<file path="config.mk">
export PLATFORM = asap7
export DESIGN_NAME = dff_bank_sched
export DESIGN_NICKNAME = d
export VERILOG_FILES = /design/src/rtl/dff_bank_sched.sv
export SDC_FILE = /design/constraint.sdc
export NUM_CORES = 1
export LEC_CHECK = 0
export BUFFER_PORTS_ARGS = -buffer_cell BUFx2_ASAP7_75t_R
export CAP_MARGIN = 20
export CORE_ASPECT_RATIO = 0.7
export CORE_MARGIN = 1
export CORE_UTILIZATION = 55
export CORNER = TC
export CTS_CLUSTER_SIZE = 8
export DETAILED_ROUTE_END_ITERATION = 12
export GPL_ROUTABILITY_DRIVEN = 0
export PLACE_DENSITY = 0.92
export SLEW_MARGIN = 0
export SYNTH_ARGS = -nofsm -noshare
export SYNTH_HDL_FRONTEND = slang
export SYNTH_SLANG_ARGS = --single-unit
</file>
<file path="constraint.sdc">
# times in ps, capacitances in fF
create_clock -name clk -period 388 [get_ports clk]
set_clock_uncertainty 5 [all_clocks]
set_input_delay 19.4 -clock clk [delete_from_list [all_inputs] [get_ports clk]]
set_output_delay 19.4 -clock clk [all_outputs]
set_load 2 [all_outputs]
</file>
<file path="src/rtl/dff_bank_sched.sv">
// Round-robin scheduler that sequences LOAD/CLEAR/PRESET/READ operations onto a
// shared D_FF bank, reads the bank back and reports a one-cycle checked response.
//
//   state  | meaning
//   IDLE   | waiting for a request; ready goes to the granted requester
//   APPLY  | bank controls driven for exactly one cycle
//   SETTLE | controls released, bank output settles
//   CHECK  | bank_q sampled and compared with the expected value
//   RESP   | rsp_valid strobe with id/data/err
module dff_bank_sched #(
    parameter int W     = 4,
    parameter int CNT_W = 8
) (
    input  logic             clk,
    input  logic             rst,
    input  logic             req0_valid,
    input  logic [1:0]       req0_op,
    input  logic [W-1:0]     req0_data,
    output logic             req0_ready,
    input  logic             req1_valid,
    input  logic [1:0]       req1_op,
    input  logic [W-1:0]     req1_data,
    output logic             req1_ready,
    output logic [W-1:0]     bank_d,
    output logic             bank_clear_n,
    output logic             bank_preset_n,
    output logic             bank_enable,
    input  logic [W-1:0]     bank_q,
    output logic             rsp_valid,
    output logic             rsp_id,
    output logic [W-1:0]     rsp_data,
    output logic             rsp_err,
    output logic [CNT_W-1:0] err_count
);

    localparam logic [2:0] IDLE   = 3'd0;
    localparam logic [2:0] APPLY  = 3'd1;
    localparam logic [2:0] SETTLE = 3'd2;
    localparam logic [2:0] CHECK  = 3'd3;
    localparam logic [2:0] RESP   = 3'd4;

    localparam logic [1:0] OP_LOAD   = 2'b00;
    localparam logic [1:0] OP_CLEAR  = 2'b01;
    localparam logic [1:0] OP_PRESET = 2'b10;
    localparam logic [1:0] OP_READ   = 2'b11;

    logic [2:0]   state;
    logic         last_grant;
    logic [1:0]   op_r;
    logic [W-1:0] data_r;
    logic         id_r;

    logic         grant_any;
    logic         grant_id;
    logic         handshake;
    logic [1:0]   sel_op;
    logic [W-1:0] sel_data;
    logic [W-1:0] exp_q;
    logic         mismatch;

    // When both requesters are valid the one that did not win last time is served.
    always_comb begin
        grant_any = req0_valid | req1_valid;
        if (req0_valid && req1_valid) begin
            grant_id = ~last_grant;
        end else begin
            grant_id = req1_valid;
        end
        req0_ready = (state == IDLE) && grant_any && !grant_id;
        req1_ready = (state == IDLE) && grant_any && grant_id;
        handshake  = (req0_valid && req0_ready) || (req1_valid && req1_ready);
        sel_op     = grant_id ? req1_op : req0_op;
        sel_data   = grant_id ? req1_data : req0_data;
    end

    always_comb begin
        exp_q = '0;
        case (op_r)
            OP_LOAD:   exp_q = data_r;
            OP_CLEAR:  exp_q = '0;
            OP_PRESET: exp_q = '1;
            default:   exp_q = '0;
        endcase
        mismatch = (op_r != OP_READ) && (bank_q != exp_q);
    end

    always_ff @(posedge clk) begin
        if (rst) begin
            state         <= IDLE;
            last_grant    <= 1'b1;
            op_r          <= OP_LOAD;
            data_r        <= '0;
            id_r          <= 1'b0;
            bank_d        <= '0;
            bank_clear_n  <= 1'b1;
            bank_preset_n <= 1'b1;
            bank_enable   <= 1'b0;
            rsp_valid     <= 1'b0;
            rsp_id        <= 1'b0;
            rsp_data      <= '0;
            rsp_err       <= 1'b0;
            err_count     <= '0;
        end else begin
            case (state)
                IDLE: begin
                    if (handshake) begin
                        state         <= APPLY;
                        last_grant    <= grant_id;
                        op_r          <= sel_op;
                        data_r        <= sel_data;
                        id_r          <= grant_id;
                        // Controls are registered here so they appear exactly in APPLY.
                        bank_enable   <= (sel_op != OP_READ);
                        bank_clear_n  <= (sel_op != OP_CLEAR);
                        bank_preset_n <= (sel_op != OP_PRESET);
                        if (sel_op == OP_LOAD) begin
                            bank_d <= sel_data;
                        end
                    end
                end
                APPLY: begin
                    state         <= SETTLE;
                    bank_enable   <= 1'b0;
                    bank_clear_n  <= 1'b1;
                    bank_preset_n <= 1'b1;
                end
                SETTLE: begin
                    state <= CHECK;
                end
                CHECK: begin
                    state     <= RESP;
                    rsp_valid <= 1'b1;
                    rsp_id    <= id_r;
                    rsp_data  <= bank_q;
                    rsp_err   <= mismatch;
                    if (mismatch && (err_count != '1)) begin
                        err_count <= err_count + CNT_W'(1);
                    end
                end
                RESP: begin
                    state     <= IDLE;
                    rsp_valid <= 1'b0;
                end
                default: begin
                    state <= IDLE;
                end
            endcase
        end
    end

endmodule

</file>
* Word level (Yosys, flattened, before mapping)
Index checks and enable logic that the tools add are counted.
Storage, ports and cells: flip-flop bits (word level) 33, input port bits 20, output and inout port bits 24
Operators by class: add/sub/neg operators 1, equal/unequal tests 12, mux-type cells 13, bitwise operators 2, reductions and logical operators 19
Operators with widths (count):
- 3-bit case mux with 4 select lines | 1
- 8-bit by 1-bit adder with 8-bit output, second input constant | 1
- 1-bit logical AND | 8
- 2-bit != test, second input constant | 4
- 8-bit != test, second input constant | 1
- 1-bit case mux with 2 select lines | 4
- 4-bit case mux with 2 select lines | 1
- 3-bit by 2-bit equality test with 1-bit output, second input constant | 2
- 2-bit AND reduction | 3
- 2-bit logical NOT | 2
- 1-bit two-way mux | 4
- 4-bit two-way mux | 1
- 4-bit != test | 1
- 2-bit nonzero test | 2
- 3-bit by 1-bit equality test with 1-bit output, second input constant | 1
- 3-bit equality test, second input constant | 1
- 3-bit logical NOT | 1
- 3-bit two-way mux | 1
- 3-bit AND reduction | 1
- 2-bit equality test, second input constant | 1
- 2-bit two-way mux | 1
- 2-bit by 1-bit != test with 1-bit output, second input constant | 1
- 1-bit logical NOT | 1
- 1-bit logical OR | 1
- other kinds (2) | 2

* Depth between registers and ports, before layout
Gate-level depths: netlist (run 1).
depth in word-level cells 8, depth in mapped cells 8, mapped depth without buffers 6

* Worst setup path before layout (run 1)
Ideal clock, no wire load.
path kind flip-flop to flip-flop, start point register err_count[3], end point register err_count[6], setup time 20.2 ps, arrival 271.2 ps, data required time 362.8 ps, setup slack 91.7 ps, cell stages (with the launch flop) 7, period minus slack after synthesis 296.3 ps, cell sequence DFFHQNx1 -> OR5x1 -> OR4x2 -> NAND2x2 -> NOR3x1 -> NAND3x1 -> AND3x2
On the way: cells in the longest elaborated chain, start to end 3, elaborated cells between the ends (all ways) 4
Ends and longest elaborated chain:
- from (decl) | line 33 | output logic [CNT_W-1:0] err_count
- from (signal assigned) | line 137 | err_count <= err_count + CNT_W'(1);
- branches (longest 3 deep; another with 8-bit by 1-bit adder with 8-bit output)
Several ways; the timed one is not identified. A chain may end at the register's enable or synchronous reset.

* Worst setup path in the final report (run 1)
start point register op_r[1], end point register err_count[6]
On the way: cells in the longest elaborated chain, start to end 6, elaborated cells between the ends (all ways) 8
Ends and longest elaborated chain:
- from (decl) | line 49 | logic [1:0] op_r;
- from (signal assigned) | line 109 | op_r <= sel_op;
- 2-bit equality test or 2-bit logical NOT (tied branches) | line 78 | case (op_r)
- 4-bit case mux with 2 select lines | line 78
- 4-bit != test | line 84 | mismatch = (op_r != OP_READ) && (bank_q != exp_q);
- 1-bit logical AND * | line 84
- 1-bit logical AND * | line 136 | if (mismatch && (err_count != '1)) begin
- 2-bit AND reduction (no source line) *
Every way passes the cells marked *; elsewhere a longest branch is shown, timed or not.

==> results by group, run 1 <==
Detailed routing
  – Initial DRC Count: 47
  – Drt wl/cell: 1.57 microns
  – Drt drc: 0
  – M3 Routed Length: 203 microns
  – Wl on M2: 179 microns
  – Post-route ant nets: 0
  – Final wirelength: 467 microns
  – M4 wire length: 60 microns
  – Vias per inst: 6.71
  – Vias: 1994
  – Pre-antenna DRT Iters: 4

Worst setup path
  – Max FO, Critical Path: 15
  – Reg2reg setup slack: 66 ps
  – Critical path class: register to register
  – Setup crit end kind: register
  – R2R Path Start: op_r[1]
  – Crit path DAT: 355 ps
  – Critical path startpoint: op_r[1]
  – Critical path startpoint category: register
  – Required time worst endpoint: 421 ps

Layout
  – Net count, final: 276
  – Area occupied by registers: 9.62 sq um
  – Commonest non-fill, non-tap cell in the layout: BUFx2
  – Final Util: 67.7%
  – Layout filler cell count: 238
  – Ant. Diodes: 0
  – Non-Filler Instances: 297
  – Fin area: 29.6 sq um
  – Multi-input gate area: 13.2 sq um
  – Area growth syn-to-layout: 16.5%
  – Share of post-route cells with drive strength above 1: 37.0%
  – Commonest non-fill, non-tap cells in the layout: 53 x BUFx2, 39 x INVx1, 33 x DFFHQNx1, 28 x NAND2x1, 22 x AO21x1

Floorplan
  – DIE WIDTH: 10.1 microns
  – Area of the die: 77.8 sq um
  – IO Pins: 44
  – Initial Util: 58.1%
  – Die height: 7.69 microns
  – Core ar.: 43.7 sq um
  – Std cell rows: 20

GRT
  – M3 usage: 14.4%
  – Grt M4 use: 4.38%
  – GRT overflow: 0
  – M2 Resource Use GR: 17.5%
  – GRT Overall Usage: 7.89%
  – Pin count of the biggest net entering global routing: 29
  – Number of global-route vias before repair: 1889
  – Busiest grt layer: M2
  – Global-route wire length before repair: 782 microns

Power
  – Pleak: 26.3 nW
  – Switching share of power: 30.7%
  – Tot Pwr: 0.236 mW
  – Comb power frac: 26.2%
  – Net Sw Power: 0.0727 mW
  – Worst vdd ir: 2500 uV
  – Clock network power share: 22.3%
  – Pint: 0.164 mW
  – Seq pwr share: 51.5%
  – PD cells: 7980 mW/mm^2

Clocking
  – Clock buffer depth: 2
  – Post-CTS Setup Inserts: 0
  – CTS tree: done
  – CTS sink cnt: 33
  – Root Buffer: BUFx2
  – H-tree levels: 2
  – Worst-Skew Late Latency: 51 ps
  – Clk pin slew, worst setup/hold paths: 29 ps
  – Total CTS buffers: 5

Timing
  – Max Slew Vio Count: 0
  – F_max: 3.11 GHz
  – Period utilization: 83.0%
  – Post-layout minimum cycle time: 322 ps
  – Max-slew headroom: 49.5%
  – Fin. Hold Viols: 0
  – Worst-Margin Slew: 162 ps
  – Setup ws final: 65.9 ps
  – RSZ-0062 raised after global routing: false
  – Setup_tns: 0 ps
  – Hold Slack: 4.73 ps
  – # setup viols final: 0

Placement
  – I/O Buffers: 43
  – Detailed Place HPWL: 354 microns
  – DP Cell Count: 287
  – Area after DPL: 28.9 sq um
  – Placement Setup Slack: 73.3 ps

Hold path
  – Hold Path Class: primary input to register
  – Min-Delay Startpoint: rst

Synth
  – Post-Syn Nets: 233
  – Main flop type after synthesis: DFFHQNx1
  – FFs w/ async S/R, synth: 0%
  – Yosys reg bits: 33
  – Sequential share of the synthesized area: 37.8%
  – Synth Instances: 213
  – Yosys cell types: 30
  – Synth Area per Inst: 0.119 sq um
  – Ys Warns: 1
  – Mapped cell area: 25.4 sq um

Job
  – Max Cap Viol: 0

Run status
  – Status: finished clean
==> kinds of logic (layout without fill, tap and decap cells) <==
logic type             after synthesis  count (layout)  synth area share (%)
AND/OR/NAND/NOR                     78              78                  29.5
AO/OA/AOI/OAI                       52              52                  21.7
buffers and inverters               49              93                  10.3
flip-flops                          33              33                  37.8
XOR/XNOR                             1               1                 0.631
==> final timing paths <==
kind                                endpoint  depth (start not counted)
worst max register to register  err_count[6]                          6
worst max-delay path            err_count[6]                          6
worst min-delay path              last_grant                          3
worst min register to register  err_count[7]                          1
==> critical path, cell delays in order, from the launching register on <==
cell	delay (ps)
DFFHQNx1	86
INVx1	17
OR5x1	47
OA211x2	36
AO22x2	49
NAND3x1	32
AND3x2	32
==> Yosys cell counts, drive strengths merged, types with 3 or more instances <==
master / instances / area (sq um)
OAI21: 3 / 0.350
OA21: 4 / 0.408
AO21: 22 / 1.92
DFFHQN: 33 / 9.62
OR3: 7 / 0.612
AND2: 11 / 0.962
AND3: 14 / 1.36
OR5: 4 / 0.467
OA211: 17 / 1.98
INV: 39 / 1.71
BUF: 10 / 0.919
NOR2: 3 / 0.262
NAND2: 29 / 2.60
==> registers in the layout (all words and copies together) (netlist names) <==
register,cells
last_grant,1
rsp_err,1
rsp_valid,1
bank_d,4
rsp_id,1
err_count,8
bank_clear_n,1
rsp_data,4
bank_enable,1
bank_preset_n,1
op_r,2
state,3
id_r,1
data_r,4
==> metal layers <==
metal,vias up,share of wire (%)
M3,166,43
M1,800,-
M5,0,5.1
M7,-,0
M4,34,13
M2,994,38
M6,0,0
==> cell type report <==
type / count / share of cell area, %
Multi-Input combinational cell: 131 / 44.5
Sequential cell: 33 / 32.5
Timing Repair Buffer: 46 / 11.4
Inverter: 39 / 5.76
Tap cell: 40 / 3.94
Clock buffer: 8 / 1.97
==> power groups by stage <==
stage	registers, mW	logic, mW	clock network (mW)
finish	0.122	0.0620	0.0527
CTS	0.122	0.0620	0.0532
detailed placement	0.126	0.0614	0
global placement	0.126	0.0605	0
floorplan	0.123	0.0541	0
global route	0.122	0.0651	0.0561
==> timing repair <==
action,4_1_cts,5_1_grt
resized for setup,0,0
endpoints found under the hold margin,2,0
hold buffers,2,0
endpoints found under the setup margin,0,0
(Power assumes the default switching activity.)
==> run 2, diff against run 1 <==
Settings changed: CORE_UTILIZATION 55 to 49, PLACE_DENSITY 0.92 to 0.87.
Clock period 388 ps to 296 ps, I/O delays scaled along.
==> results by group, run 2 (synthesis gave the netlist of run 1 again) <==
Job
  – Max Cap Viol: 0

Floorplan
  – Std cell rows: 22
  – Die height: 8.03 microns
  – IO Pins: 44
  – Core ar.: 50.7 sq um
  – Initial Util: 50.2%
  – Area of the die: 85.2 sq um
  – DIE WIDTH: 10.6 microns

GRT
  – GRT Overall Usage: 7.08%
  – Global-route wire length before repair: 787 microns
  – Number of global-route vias before repair: 1910
  – GRT overflow: 0
  – Pin count of the biggest net entering global routing: 29

Layout
  – Area growth syn-to-layout: 21.2%
  – Ant. Diodes: 0
  – Commonest non-fill, non-tap cell in the layout: BUFx2
  – Max reg flops: 8
  – Share of post-route cells with drive strength above 1: 39.9%
  – Layout filler cell count: 258
  – Multi-input gate area: 13.2 sq um
  – Net count, final: 288
  – Commonest non-fill, non-tap cells in the layout: 52 x BUFx2, 39 x INVx1, 32 x DFFHQNx1, 28 x NAND2x1, 22 x AO21x1
  – Biggest register: err_count
  – Area occupied by registers: 9.64 sq um

Timing
  – Period utilization: 98.0%
  – Fin. Hold Viols: 0
  – Max Slew Vio Count: 0
  – Worst-Margin Slew: 157 ps
  – RSZ-0062 raised after global routing: false
  – F_max: 3.45 GHz
  – Setup_tns: 0 ps
  – Hold Slack: 5.56 ps
  – Post-layout minimum cycle time: 290 ps
  – # setup viols final: 0
  – Max-slew headroom: 50.8%

Clocking
  – Root Buffer: BUFx2
  – Total CTS buffers: 5
  – CTS tree: done
  – CTS sink cnt: 33
  – Clock buffer depth: 2
  – H-tree levels: 2
  – Clk pin slew, worst setup/hold paths: 30 ps
  – Worst-Skew Late Latency: 51 ps

Worst setup path
  – Critical path class: register to register
  – Setup crit end kind: register
  – Required time worst endpoint: 329 ps
  – Reg2reg path depth: 6
  – Max FO, Critical Path: 4
  – Reg-to-Reg End: err_count[6]
  – Crit path DAT: 323 ps
  – Reg2reg setup slack: 6 ps
  – Critical path startpoint category: register
  – R2R Path Start: err_count[3]

Hold path
  – Hold Path Class: primary input to register
  – Worst hold endpoint: state[0]
  – Hold depth: 3
  – Min-Delay Startpoint: req0_valid

Detailed routing
  – Drt drc: 0
  – Drt wl/cell: 1.46 microns
  – Post-route ant nets: 0
  – Initial DRC Count: 16
  – Final wirelength: 455 microns
  – Vias: 1976
  – Pre-antenna DRT Iters: 4
  – Vias per inst: 6.33

Placement
  – Detailed Place HPWL: 360 microns
  – I/O Buffers: 43

Power
  – PD cells: 10200 mW/mm^2
  – Pleak: 28.6 nW
  – Worst vdd ir: 3410 uV

Run status
  – Status: finished clean
[run 2: worst max-delay path: stages (launching register included)]
cell	delay, ps
DFFHQNx1	59
OR5x1	56
OR4x2	57
NAND2x2	17
NOR3x1	22
NAND3x1	30
AND3x2	32
[run 2: per-stage QoR]
stage / worst slack (ps) / cells / total power, mW / utilization, % / instance area, sq um
after floorplan: 1.08 / 213 / 0.232 / - / 25.4
after global placement: 4.26 / 300 / 0.249 / 58.9 / 29.9
after detailed placement: 0.00933 / 300 / 0.250 / 58.9 / 29.9
after CTS: 6.51 / 310 / 0.314 / 60.5 / 30.6
after global routing: 0.778 / 312 / 0.325 / 60.8 / 30.8
final: 6.05 / 312 / 0.314 / 60.8 / 30.8
[run 2: final cells by class]
| cell class | count | share of cell area, % |
|---|---|---|
| clock buffer | 7 | 1.80 |
| sequential | 33 | 31.3 |
| timing repair buffer | 58 | 14.5 |
| tap | 44 | 4.16 |
| multi-input combinational | 131 | 42.8 |
| inverter | 39 | 5.53 |
[run 2: how the worst max path moves through the flow]
stage               cells past startpoint      endpoint         start
global route                            6  err_count[6]  err_count[3]
detailed placement                      6  err_count[6]  err_count[4]
finish                                  6  err_count[6]  err_count[3]
global placement                        6  err_count[6]  err_count[4]
CTS                                     5    req0_ready      state[2]
floorplan                               8  err_count[6]       op_r[0]
[run 2: power breakdown]
part | switching, mW | internal (mW)
registers | 0.0101 | 0.148
clock network | 0.0417 | 0.0267
logic | 0.0436 | 0.0441
[run 2: layer usage]
layer | GRT usage [%] | routed length [microns] | part of all wire, % | up-vias
M7 | 0 | 0 | 0 | -
M6 | 0 | 0 | 0 | 0
M5 | 3.05 | 23 | 5.1 | 0
M4 | 3.11 | 43 | 9.5 | 34
M3 | 12.6 | 194 | 43 | 98
M2 | 16.1 | 193 | 42 | 1021
M1 | - | - | - | 823
[run 2: what timing repair did]
action	4_1_cts	5_1_grt
setup buffers	1	1
hold buffers	2	1
resized for setup	0	1
endpoints found under the setup margin	1	4
hold endpoints to repair	3	1
pin swaps	1	0
==> run 3, diff against run 2 <==
Settings changed: REMOVE_ABC_BUFFERS set to 1.
==> results by group, run 3 (synthesis gave the netlist of run 1 again) <==
Run status
  – Status: finished clean

Layout
  – Biggest register: err_count
  – Layout filler cell count: 271
  – Commonest non-fill, non-tap cells in the layout: 51 x BUFx2, 39 x INVx1, 32 x DFFHQNx1, 28 x NAND2x1, 22 x AO21x1
  – Fin area: 31.0 sq um
  – Net count, final: 289
  – Max reg flops: 8
  – Multi-input gate area: 13.2 sq um
  – Commonest non-fill, non-tap cell in the layout: BUFx2
  – Area occupied by registers: 9.64 sq um
  – Area growth syn-to-layout: 21.7%
  – Share of post-route cells with drive strength above 1: 39.9%
  – Ant. Diodes: 0
  – Non-Filler Instances: 312

Power
  – Pint: 0.225 mW
  – Seq pwr share: 49.3%
  – PD cells: 10300 mW/mm^2
  – Switching share of power: 29.7%
  – Comb power frac: 28.1%
  – Pleak: 28.9 nW
  – Worst vdd ir: 3880 uV
  – Net Sw Power: 0.0951 mW
  – Clock network power share: 22.6%

Floorplan
  – Initial Util: 50.2%
  – Area of the die: 85.2 sq um
  – Std cell rows: 22
  – DIE WIDTH: 10.6 microns
  – IO Pins: 44
  – Core ar.: 50.7 sq um
  – Die height: 8.03 microns

Timing
  – Hold Slack: 5.32 ps
  – Max-slew headroom: 49.6%
  – Max Slew Vio Count: 0
  – Worst-Margin Slew: 161 ps
  – Fin. Hold Viols: 0
  – Period utilization: 97.3%
  – Post-layout minimum cycle time: 288 ps
  – # setup viols final: 0
  – F_max: 3.47 GHz

GRT
  – Pin count of the biggest net entering global routing: 29
  – GRT Overall Usage: 6.93%
  – Number of global-route vias before repair: 1812
  – GRT overflow: 0
  – Global-route wire length before repair: 773 microns

Clocking
  – CTS sink cnt: 33
  – CTS tree: done
  – Worst-Skew Late Latency: 50 ps
  – Root Buffer: BUFx2
  – Clock buffer depth: 2
  – Clk pin slew, worst setup/hold paths: 29 ps
  – Total CTS buffers: 5
  – H-tree levels: 2

Worst setup path
  – Buf/Inv on CP: 0
  – Setup crit end kind: register
  – Crit path DAT: 321 ps
  – Critical path startpoint category: register
  – Cell Chain, Critical Path: OR5x1 > OR4x2 > NAND2x2 > NOR3x1 > NAND3x1 > AND3x2
  – Slowest-stage cell, CP: DFFHQNx1
  – Critical Path Max Stage Delay: 61 ps
  – Critical path's top delay family: simple AND/OR/NAND/NOR gates
  – Reg2reg path depth: 6
  – Critical path depth: 6
  – Required time worst endpoint: 329 ps
  – Critical path class: register to register
  – Max FO, Critical Path: 4

Placement
  – I/O Buffers: 43
  – Detailed Place HPWL: 365 microns
  – Area after DPL: 29.8 sq um
  – DP Cell Count: 299

Hold path
  – Hold depth: 4
  – Hold Path Class: primary input to register

Detailed routing
  – Post-route ant nets: 0
  – Final wirelength: 462 microns
  – Pre-antenna DRT Iters: 3
  – Vias: 1911
  – Drt drc: 0
  – Vias per inst: 6.13
  – Initial DRC Count: 39
  – Drt wl/cell: 1.48 microns

Job
  – Max Cap Viol: 0
==> run 3: cell count changes in the layout (fill, tap and decap cells not counted) <==
| cell | delta |
|---|---|
| BUFx10 | +1 |
| BUFx2 | -1 |
==> run 3: cell type report <==
cell class                      instances  share of cell area [%]
Clock buffer                            6                    1.84
Inverter                               39                    5.51
Multi-Input combinational cell        131                    42.6
Sequential cell                        33                    31.1
Tap cell                               44                    4.15
Timing Repair Buffer                   59                    14.8
==> run 3: repair_timing <==
action | 4_1_cts | 5_1_grt
endpoints found under the setup margin | 1 | 7
setup buffers | 0 | 4
hold endpoints to repair | 3 | 0
hold buffers | 3 | 0
resized for setup | 1 | 1
==> run 3: per-stage QoR <==
| stage | setup WS [ps] | power (mW) | TNS, ps | utilization [%] |
|---|---|---|---|---|
| after detailed placement | 8.30 | 0.250 | 0 | 58.7 |
| after global routing | -0.0994 | 0.331 | -0.0994 | 61.1 |
| final | 7.95 | 0.320 | 0 | 61.1 |
| after CTS | 4.72 | 0.319 | 0 | 60.3 |
| after floorplan | -4.07 | 0.226 | -4.07 | - |
| after global placement | 10.5 | 0.249 | 0 | 58.7 |
==> run 3: tightest hold or removal path, stage by stage <==
cell	delay, ps
BUFx2	18
AOI21x1	15
NAND3x1	11
AO21x1	20
==> run 3: path summary, 6_finish.rpt <==
check | startpoint | end | slack [ps]
hold / removal | req0_op[0] | bank_preset_n | 5
hold reg to reg | err_count[7] | err_count[7] | 52
setup reg to reg | err_count[3] | err_count[6] | 8
setup / recovery | err_count[3] | err_count[6] | 8
==> run 3: power groups by stage <==
stage / Sequential [mW] / Clock [mW] / Combinational, mW
after floorplan: 0.164 / 0 / 0.0623
after global placement: 0.164 / 0 / 0.0853
after detailed placement: 0.164 / 0 / 0.0869
after CTS: 0.158 / 0.0735 / 0.0878
after global routing: 0.158 / 0.0782 / 0.0946
final: 0.158 / 0.0723 / 0.0900
==> run 3: layer usage <==
| metal | GRT usage (%) | up-vias | wire (microns) |
|---|---|---|---|
| M6 | 0 | 0 | 0 |
| M2 | 15.4 | 969 | 190 |
| M5 | 2.80 | 0 | 20 |
| M1 | - | 824 | - |
| M7 | 0 | - | 0 |
| M3 | 12.4 | 92 | 204 |
| M4 | 3.59 | 26 | 47 |
